$ cat src/rtl/instr_encoder.sv
// RV32I instruction encoder: turns a decoded request (one-hot class, ALU code,
// register indices, immediate) into a 32-bit instruction word plus its memory address.
module instr_encoder #(
    parameter logic [31:0] BASE_ADDR = 32'h0,
    parameter int unsigned DEPTH     = 256
) (
    input  logic        clk,
    input  logic        rst_n,
    input  logic        in_valid,
    output logic        in_ready,
    input  logic [8:0]  op_class,
    input  logic [3:0]  alu_ctrl,
    input  logic [2:0]  func3_in,
    input  logic [4:0]  rd,
    input  logic [4:0]  rs1,
    input  logic [4:0]  rs2,
    input  logic [31:0] imm,
    input  logic        addr_clr,
    output logic        out_valid,
    input  logic        out_ready,
    output logic [31:0] out_instr,
    output logic [31:0] out_addr,
    output logic        err
);

    localparam logic [6:0] OP_R      = 7'b0110011;
    localparam logic [6:0] OP_I      = 7'b0010011;
    localparam logic [6:0] OP_LOAD   = 7'b0000011;
    localparam logic [6:0] OP_STORE  = 7'b0100011;
    localparam logic [6:0] OP_BRANCH = 7'b1100011;
    localparam logic [6:0] OP_JAL    = 7'b1101111;
    localparam logic [6:0] OP_JALR   = 7'b1100111;
    localparam logic [6:0] OP_LUI    = 7'b0110111;
    localparam logic [6:0] OP_AUIPC  = 7'b0010111;

    localparam logic [31:0] LAST_ADDR = BASE_ADDR + 32'(4 * (DEPTH - 1));

    logic        r_out_valid;
    logic [31:0] r_out_instr;
    logic [31:0] r_out_addr;
    logic        r_err;
    logic [31:0] r_next_addr;

    logic        w_accept;
    logic        w_legal;
    logic [31:0] w_instr;
    logic [2:0]  w_alu_f3;
    logic        w_alu_b30;
    logic        w_alu_ok;
    logic        w_alu_shift;

    // Handshakes: a transfer happens on a rising edge where valid and ready are both 1.
    // Upstream: in_ready is high when the single output register is empty or being drained.
    // Downstream: out_valid stays high with stable data until out_ready is seen.
    assign in_ready  = !r_out_valid || out_ready;
    assign w_accept  = in_valid && in_ready;
    assign out_valid = r_out_valid;
    assign out_instr = r_out_instr;
    assign out_addr  = r_out_addr;
    assign err       = r_err;

    always_comb begin
        w_alu_f3    = 3'b000;
        w_alu_b30   = 1'b0;
        w_alu_ok    = 1'b1;
        w_alu_shift = 1'b0;
        case (alu_ctrl)
            4'b0000: w_alu_f3 = 3'b000;
            4'b0001: begin w_alu_f3 = 3'b001; w_alu_shift = 1'b1; end
            4'b0010: w_alu_f3 = 3'b010;
            4'b0011: w_alu_f3 = 3'b011;
            4'b0100: w_alu_f3 = 3'b100;
            4'b0101: begin w_alu_f3 = 3'b101; w_alu_shift = 1'b1; end
            4'b0110: begin w_alu_f3 = 3'b101; w_alu_b30 = 1'b1; w_alu_shift = 1'b1; end
            4'b0111: w_alu_f3 = 3'b110;
            4'b1000: w_alu_f3 = 3'b111;
            4'b1001: begin w_alu_f3 = 3'b000; w_alu_b30 = 1'b1; end
            default: w_alu_ok = 1'b0;
        endcase
    end

    // Class priority below is irrelevant for legal requests, which are strictly one-hot.
    always_comb begin
        w_instr = 32'h0;
        w_legal = $onehot(op_class);
        if (op_class[0]) begin
            w_instr = {1'b0, w_alu_b30, 5'b0, rs2, rs1, w_alu_f3, rd, OP_R};
            if (!w_alu_ok) w_legal = 1'b0;
        end else if (op_class[1]) begin
            if (w_alu_shift)
                w_instr = {1'b0, w_alu_b30, 5'b0, imm[4:0], rs1, w_alu_f3, rd, OP_I};
            else
                w_instr = {imm[11:0], rs1, w_alu_f3, rd, OP_I};
            if (!w_alu_ok || alu_ctrl == 4'b1001) w_legal = 1'b0;
        end else if (op_class[2]) begin
            w_instr = {imm[11:5], rs2, rs1, func3_in, imm[4:0], OP_STORE};
            if (func3_in > 3'b010) w_legal = 1'b0;
        end else if (op_class[3]) begin
            w_instr = {imm[11:0], rs1, func3_in, rd, OP_LOAD};
            if (func3_in == 3'b011 || func3_in == 3'b110 || func3_in == 3'b111) w_legal = 1'b0;
        end else if (op_class[4]) begin
            w_instr = {imm[12], imm[10:5], rs2, rs1, func3_in, imm[4:1], imm[11], OP_BRANCH};
            if (func3_in == 3'b010 || func3_in == 3'b011) w_legal = 1'b0;
        end else if (op_class[5]) begin
            w_instr = {imm[20], imm[10:1], imm[11], imm[19:12], rd, OP_JAL};
        end else if (op_class[6]) begin
            w_instr = {imm[11:0], rs1, 3'b000, rd, OP_JALR};
        end else if (op_class[7]) begin
            w_instr = {imm[31:12], rd, OP_LUI};
        end else if (op_class[8]) begin
            w_instr = {imm[31:12], rd, OP_AUIPC};
        end
    end

    always_ff @(posedge clk) begin
        if (!rst_n) begin
            r_out_valid <= 1'b0;
            r_out_instr <= 32'h0;
            r_out_addr  <= 32'h0;
            r_err       <= 1'b0;
            r_next_addr <= BASE_ADDR;
        end else begin
            r_err <= w_accept && !w_legal;
            if (w_accept && w_legal) begin
                r_out_valid <= 1'b1;
                r_out_instr <= w_instr;
                r_out_addr  <= r_next_addr;
            end else if (out_ready) begin
                r_out_valid <= 1'b0;
            end
            // A word accepted together with addr_clr still takes the pre-clear address.
            if (addr_clr)
                r_next_addr <= BASE_ADDR;
            else if (w_accept && w_legal)
                r_next_addr <= (r_next_addr == LAST_ADDR) ? BASE_ADDR : r_next_addr + 32'd4;
        end
    end

endmodule
$ cat config.mk
export PLATFORM = asap7
export DESIGN_NAME = instr_encoder
export DESIGN_NICKNAME = d
export VERILOG_FILES = /design/src/rtl/instr_encoder.sv
export SDC_FILE = /design/constraint.sdc
export NUM_CORES = 1
export LEC_CHECK = 0
export BUFFER_PORTS_ARGS = -buffer_cell BUFx2_ASAP7_75t_R
export CAP_MARGIN = 40
export CORE_ASPECT_RATIO = 1.5
export CORE_MARGIN = 0.5
export CORE_UTILIZATION = 45
export CORNER = BC
export CTS_BUF_LIST = BUFx16f_ASAP7_75t_R
export DETAILED_ROUTE_END_ITERATION = 16
export PLACE_DENSITY_LB_ADDON = 0.2
export SETUP_SLACK_MARGIN = 50.0
export SYNTH_ARGS = -nofsm -noshare
export SYNTH_HDL_FRONTEND = slang
export SYNTH_SLANG_ARGS = --single-unit
$ cat constraint.sdc
# times in ps, capacitances in fF
create_clock -name clk -period 370 [get_ports clk]
set_input_delay 18.5 -clock clk [delete_from_list [all_inputs] [get_ports clk]]
set_output_delay 18.5 -clock clk [all_outputs]
set_load 3 [all_outputs]
==> key figures, run 1 <==
Run status
  • Status: complete, no violations

STA
  • Setup TNS: 0 ps
  • Final Worst Setup Slack: 54.67 ps
  • Fmax: 3.171 GHz
  • Final setup fails: 0
  • Slew at the pin with the worst max-slew slack: 98.12 ps
  • Final min period: 315.3 ps
  • Final setup skew: 4.249 ps
  • Slew Limit Fails: 0
  • Final hold vios: 0
  • Final period util: 85.23%
  • RSZ-0062 raised after global routing: false
  • Slew HR: 69.34%
  • Final hold slack: 2.892 ps

Logic synthesis
  • Post-synthesis cell area: 80.25 sq um
  • Netlist cell types: 39
  • Cell taking the most area after synthesis: DFFHQNx1
  • Mapped Cells: around 660
  • Yosys top cell area share: approximately a third
  • Avg Inst Size Synth: 0.1210 sq um
  • Synth warn: 1
  • Fraction of the yosys area taken by sequential cells: 33.79%
  • #FFs+latches synth: 93
  • Top post-synthesis cells by area: DFFHQNx1 (34%), OA211x2 (9.9%), AO21x1 (8.1%)

Cells and area
  • Reg area: 27.12 sq um
  • Most frequent cells in the layout: BUFx2 (135), INVx1 (117), DFFHQNx1 (93)
  • Multi-input gate area: 43.70 sq um
  • Final instance area: about 95 sq um
  • Fillcell total: 951
  • Antenna cells: 0
  • Most common cell after layout, fill and taps aside: BUFx2
  • Final net count: between 800 and 900
  • Ratio of cells with drive above 1 in the final layout: between 40% and 50%
  • Layout area overhead: 18.97%

Routing
  • M4 WL post-DR: 141 microns
  • TritonRoute pass-1 iters: 4
  • DR vias: 6,736
  • M3 WL post-DR: 1.089 mm
  • DRC Markers: 0
  • Vias per inst: 7.468
  • Antenna viol nets, final: 0
  • M2 wire length: 657 microns
  • Routed wire length: 1.964 mm
  • Initial drt markers: roughly 130
  • WL per Instance: roughly 2.2 microns

Clocking
  • Clock buffer count from CTS: 9
  • Clock buffer depth: 2
  • Worst skew pair latency: 39 ps
  • CTS H-tree lvls: 3
  • TritonCTS clock tree: done
  • Clock Pin Slew Worst Setup and Hold Paths: about 9.3 ps
  • Clock Tree Root: BUFx16f
  • Total clock sinks: between 90 and 100

Power and ir drop
  • Cell leakage power: 63.69 nW
  • P per Cell Area: 10,120 mW/mm^2
  • Worst vdd ir: 0.005682 V
  • Final Power: about 970 uW

Floorplanning
  • Die Span X: ~12 microns
  • Core area: around 180 sq um
  • Initial Utilization: 45.64%
  • Full die area: between 200 and 250 sq um
  • Die height: around 17 microns
  • Rows: 60
  • Number of I/O pins: 135

Global routing
  • Pin count of the biggest net entering global routing: 44
  • GRT Residual Overflow: 0
  • Vias in the first global route: 6,532
  • GRT Total Usage: 11.51%
  • Global-route wire length before repair: 3.092 mm

Setup path
  • Crit-path max FO: 36
  • CP cell instances: BUFx2, INVx5, FAx1, FAx1, BUFx3, XNOR2x2, OR3x1, XNOR2x2, AOI211x1, BUFx6f, NAND2x2, BUFx6f, OA211x2
  • Setup CP Type: in -> reg
  • Slowest stage delay, CP: roughly 47 ps
  • CP Capture Type: register
  • Startpoint types: input port
  • Worst EP required: 403 ps
  • Worst EP arrival: roughly 350 ps
  • Crit-path slowest cell: FAx1

Placement
  • Routability Congestion: 0.5944
  • PortBufs: 132
  • DP HPWL: 1.468 mm
  • Place WS: 4.347 ps
  • Area post-placement: 91.02 sq um

Worst hold path
  • Worst hold path type: in -> reg

Flow run
  • Max-capacitance violation count: 0
[kinds of logic after synthesis]
kind of cell	share of synthesized area, %
adders and majority gates	0.5087
other	0.05451
and+or+nand+nor	18.51
buffers and inverters	11.76
AOI/OAI and AO/OA	34.96
DFF	33.79
xor gates and xnor gates	0.4179
[flip-flops by register name, summed over array words and instances, names as in the netlist]
name         flops
err              1
out_addr        30
out_instr       31
out_valid        1
r_next_addr     30
[path summary, 6_finish.rpt]
kind | startpoint | endpoint | slack (ps) | cells after the start
max | op_class[0] | out_addr[27] | 55 | 13
min | addr_clr | r_next_addr[2] | 3 | 3
max reg2reg | r_next_addr[2] | r_next_addr[21] | 116 | 6
min reg2reg | out_addr[2] | out_addr[2] | 52 | 2
[what timing repair did]
item | in CTS | in global routing
hold buffers | 1 | 1
endpoints found under the hold margin | 1 | 1
resized for setup | 0 | 0
cloned | 0 | 1
pin swaps | 1 | 2
setup buffers | 1 | 3
setup endpoints to repair | 10 | 49
[worst max-delay path, delay by kind of cell]
kind | cells | cell delay [ps]
adder cells (fa/ha/maj) | 2 | 81
XOR/XNOR | 2 | 50
AO/OA/AOI/OAI | 2 | 62
buffers and inverters | 5 | 87
AND/OR/NAND/NOR | 2 | 29
[routing by layer]
metal / part of all wire [%] / global-route usage, % / vias to the layer above
M7: 0 / 0 / -
M2: 33 / 23.14 / 3618
M1: - / - / 2610
M4: 7.2 / 2.025 / 94
M5: 3.8 / 3.525 / 0
M3: 55 / 26.50 / 414
M6: 0 / 0 / 0
[metrics by stage]
stage                     util [%]  instances
after floorplan                  -        664
after global placement       51.77        879
after detailed placement     51.77        879
after CTS                    54.06        897
after global routing         54.30        902
final                        54.30        902
[Yosys cell counts]
library cell  number
OA21x2            34
AO221x1            4
AOI21x1            3
AO211x2            1
AOI211x1           2
NOR3x1             2
BUFx3              4
NAND2x1            6
INVx1            119
NOR2x2             1
OA31x2            11
AND2x2            12
AO222x2            1
TIELOx1            1
XNOR2x1            1
OAI21x1            5
NAND3x1            1
DFFHQNx1          93
BUFx2             44
AND3x1            26
AO21x1            74
AND4x1            15
AO33x2             1
OR4x1             21
BUFx6f             3
AO22x1             1
OA211x2           68
AND5x1            14
AO32x1            20
OR3x1             27
OR2x2             14
XNOR2x2            1
OR5x1              3
BUFx4f             2
FAx1               2
OA222x2            1
OAI22x1            1
AO31x2            11
NOR2x1            13
[power by group]
group	switching [mW]	leakage (nW)	internal (mW)
Sequential	0.00141	15.3	0.389
Clock	0.163	3.82	0.275
Combinational	0.0756	44.5	0.0617
[cell type report]
| cell class | instances | area share (%) |
|---|---|---|
| Clock buffer | 11 | 3.696 |
| Timing Repair Buffer | 155 | 12.39 |
| Multi-Input combinational cell | 397 | 45.77 |
| Sequential cell | 93 | 28.41 |
| Inverter | 119 | 5.620 |
| Tie cell | 2 | 0.09163 |
| Clock inverter | 5 | 0.3665 |
| Tap cell | 120 | 3.665 |
(Power assumes the default switching activity.)
==> run 2: changes to the inputs <==
--- a/config.mk
+++ b/config.mk
@@ -11,7 +11,6 @@
 export CORE_MARGIN = 0.5
 export CORE_UTILIZATION = 45
 export CORNER = BC
-export CTS_BUF_LIST = BUFx16f_ASAP7_75t_R
 export DETAILED_ROUTE_END_ITERATION = 16
 export PLACE_DENSITY_LB_ADDON = 0.2
 export SETUP_SLACK_MARGIN = 50.0
==> run 2 against run 1 <==
Compared with the run above:
- combinational power is 3% higher
- count of clock-buffer cells in the layout is 3 higher
- wire length is 0.56% higher
- sequential power is 1% lower
- sequential cell count stayed put
- maximum frequency is 0.64% higher
- via count is 1.2% higher
- first-iteration DRC count is 3.1% lower
- sequential share of layout area is 0.061 points higher
- die area stayed put
- core utilization is 0.12 points lower
- critical path type unchanged
- largest power group is now registers
==> key figures, run 2 (same netlist as run 1, synthesis figures left out) <==
Setup path
  • CP Capture Type: register (unchanged)
  • Crit-path slowest cell: FAx1 (unchanged)
  • Slowest stage delay, CP: 51 ps (was 47 ps)
  • Largest delay share family, worst path: buffers and inverters (unchanged)
  • CP cell instances: BUFx2, INVx5, FAx1, FAx1, BUFx3, XNOR2x2, OR3x1, XNOR2x2, AOI211x1, BUFx6f, NAND2x2, BUFx6f, OA211x2 (unchanged)
  • Buf+Inv Stages, Crit Path: 5 (unchanged)
  • Setup CP Type: in -> reg (unchanged)
  • Worst EP arrival: 354 ps (was 348 ps)
  • Worst EP required: 411 ps (was 403 ps)
  • Crit-path max FO: 36 (unchanged)
  • Startpoint types: input port (unchanged)

STA
  • Final hold vios: 0 (unchanged)
  • Fmax: 3.192 GHz (was 3.171 GHz)
  • Final hold slack: 1.367 ps (was 2.892 ps)
  • Slew Limit Fails: 0 (unchanged)
  • Setup TNS: 0 ps (unchanged)
  • RSZ-0062 raised after global routing: false (unchanged)
  • Final period util: 84.68% (was 85.23%)
  • Final setup fails: 0 (unchanged)
  • Slew at the pin with the worst max-slew slack: 96.29 ps (was 98.12 ps)
  • Final min period: 313.3 ps (was 315.3 ps)
  • Final Worst Setup Slack: 56.68 ps (was 54.67 ps)
  • Slew HR: 69.91% (was 69.34%)
  • Final setup skew: 4.567 ps (was 4.249 ps)

Worst hold path
  • Worst hold path type: in -> reg (unchanged)

Floorplanning
  • Die height: 17.36 microns (unchanged)
  • Rows: 60 (unchanged)
  • Core area: 175.8 sq um (unchanged)
  • Initial Utilization: 45.64% (unchanged)
  • Full die area: 206.6 sq um (unchanged)
  • Die Span X: 11.90 microns (unchanged)
  • Number of I/O pins: 135 (unchanged)

Clocking
  • Clock Tree Root: BUFx4 (was BUFx16f)
  • TritonCTS clock tree: done (unchanged)
  • Clock Pin Slew Worst Setup and Hold Paths: 20 ps (was 9 ps)
  • Total clock sinks: 93 (unchanged)
  • CTS H-tree lvls: 3 (unchanged)
  • Clock buffer count from CTS: 9 (unchanged)
  • Worst skew pair latency: 50 ps (was 39 ps)
  • Clock buffer depth: 2 (unchanged)

Cells and area
  • Most frequent cells in the layout: BUFx2 (157), INVx1 (116), DFFHQNx1 (93) (was BUFx2 (135), INVx1 (117), DFFHQNx1 (93))
  • Most common cell after layout, fill and taps aside: BUFx2 (unchanged)
  • Ratio of cells with drive above 1 in the final layout: 43.75% (was 42.33%)
  • Antenna cells: 0 (unchanged)
  • Non-Filler Instances: 920 (was 902)
  • Final instance area: 95.27 sq um (was 95.47 sq um)
  • Max reg flops: 31 (unchanged)
  • Final net count: 865 (was 847)
  • Layout area overhead: 18.71% (was 18.97%)

Power and ir drop
  • Cell leakage power: 62.62 nW (was 63.69 nW)
  • P per Cell Area: 8677 mW/mm^2 (was 10,120 mW/mm^2)
  • Worst vdd ir: 0.004037 V (was 0.005682 V)

Routing
  • Antenna viol nets, final: 0 (unchanged)
  • M3 WL post-DR: 1.097 mm (was 1.089 mm)
  • Vias per inst: 7.407 (was 7.468)
  • Routed wire length: 1.975 mm (was 1.964 mm)
  • DR vias: 6,814 (was 6,736)
  • WL per Instance: 2.147 microns (was 2.177 microns)
  • TritonRoute pass-1 iters: 4 (unchanged)
  • DRC Markers: 0 (unchanged)
  • Initial drt markers: 123 (was 127)
  • M4 WL post-DR: 142 microns (was 141 microns)
  • M2 wire length: 658 microns (was 657 microns)
  • DR top layer: M5 (unchanged)

Placement
  • Dpl cells: 879 (unchanged)
  • Area post-placement: 91.02 sq um (unchanged)
  • PortBufs: 132 (unchanged)
  • Routability Congestion: 0.5944 (unchanged)
  • DP HPWL: 1.468 mm (unchanged)
  • Place WS: 4.347 ps (unchanged)

Global routing
  • GRT Residual Overflow: 0 (unchanged)
  • Pin count of the biggest net entering global routing: 44 (unchanged)
  • Global-route wire length before repair: 3.105 mm (was 3.092 mm)
  • Vias in the first global route: 6,581 (was 6,532)
  • GRT Total Usage: 11.57% (was 11.51%)

Run status
  • Status: complete, no violations (unchanged)

Flow run
  • Max-capacitance violation count: 0 (unchanged)
[run 2: cell types whose count changed in the layout (fill, tap and decap cells not counted), sizes merged]
cell  previous run  this run
BUF            166       187
INV            124       121
[run 2: path summary, 6_finish.rpt]
kind                                startpoint              end  slack, ps  cells after the start
worst max register to register  r_next_addr[2]  r_next_addr[21]        115                      6
worst min register to register     out_addr[2]      out_addr[2]         52                      2
worst min-delay path                     rd[2]     out_instr[9]          1                      3
worst max-delay path               op_class[0]     out_instr[1]         57                     13
[run 2: final cells by class]
class | count | area [sq um]
clock buffers | 14 | 2.216
clock inverters | 2 | 0.1895
flip-flops and latches | 93 | 27.12
tie cells | 2 | 0.08748
multi-input cells | 397 | 43.70
fillers | 949 | 80.57
well taps | 120 | 3.499
repair buffers | 173 | 13.09
inverters | 119 | 5.365
[run 2: timing repair]
| action | CTS | global route |
|---|---|---|
| hold buffers | 14 | 9 |
| setup buffers | 0 | 1 |
| hold endpoints to repair | 11 | 9 |
| setup endpoints to repair | 0 | 23 |
| resized for setup | 0 | 0 |
[run 2: power breakdown]
group / leakage (nW) / total (mW) / switching, mW / internal, mW
logic: 45.2 / 0.141 / 0.0767 / 0.0647
clock network: 2.10 / 0.299 / 0.137 / 0.162
registers: 15.3 / 0.386 / 0.00141 / 0.384
[run 2: per-layer routing]
metal / track usage, % / vias up
M1: - / 2647
M2: 23.24 / 3623
M3: 26.55 / 449
M4: 1.925 / 95
M5: 3.838 / 0
M6: 0 / 0
M7: 0 / -
[run 2: worst min-delay path, stage by stage]
cell     delay, ps
BUFx2           10
AO32x1          13
OA211x2         21
[run 2: per-stage QoR]
step	power, mW	utilization (%)
after floorplan	0.5055	-
after global placement	0.5334	51.77
after detailed placement	0.5348	51.77
after CTS	0.8245	53.71
after global routing	0.8425	54.18
final	0.8266	54.18
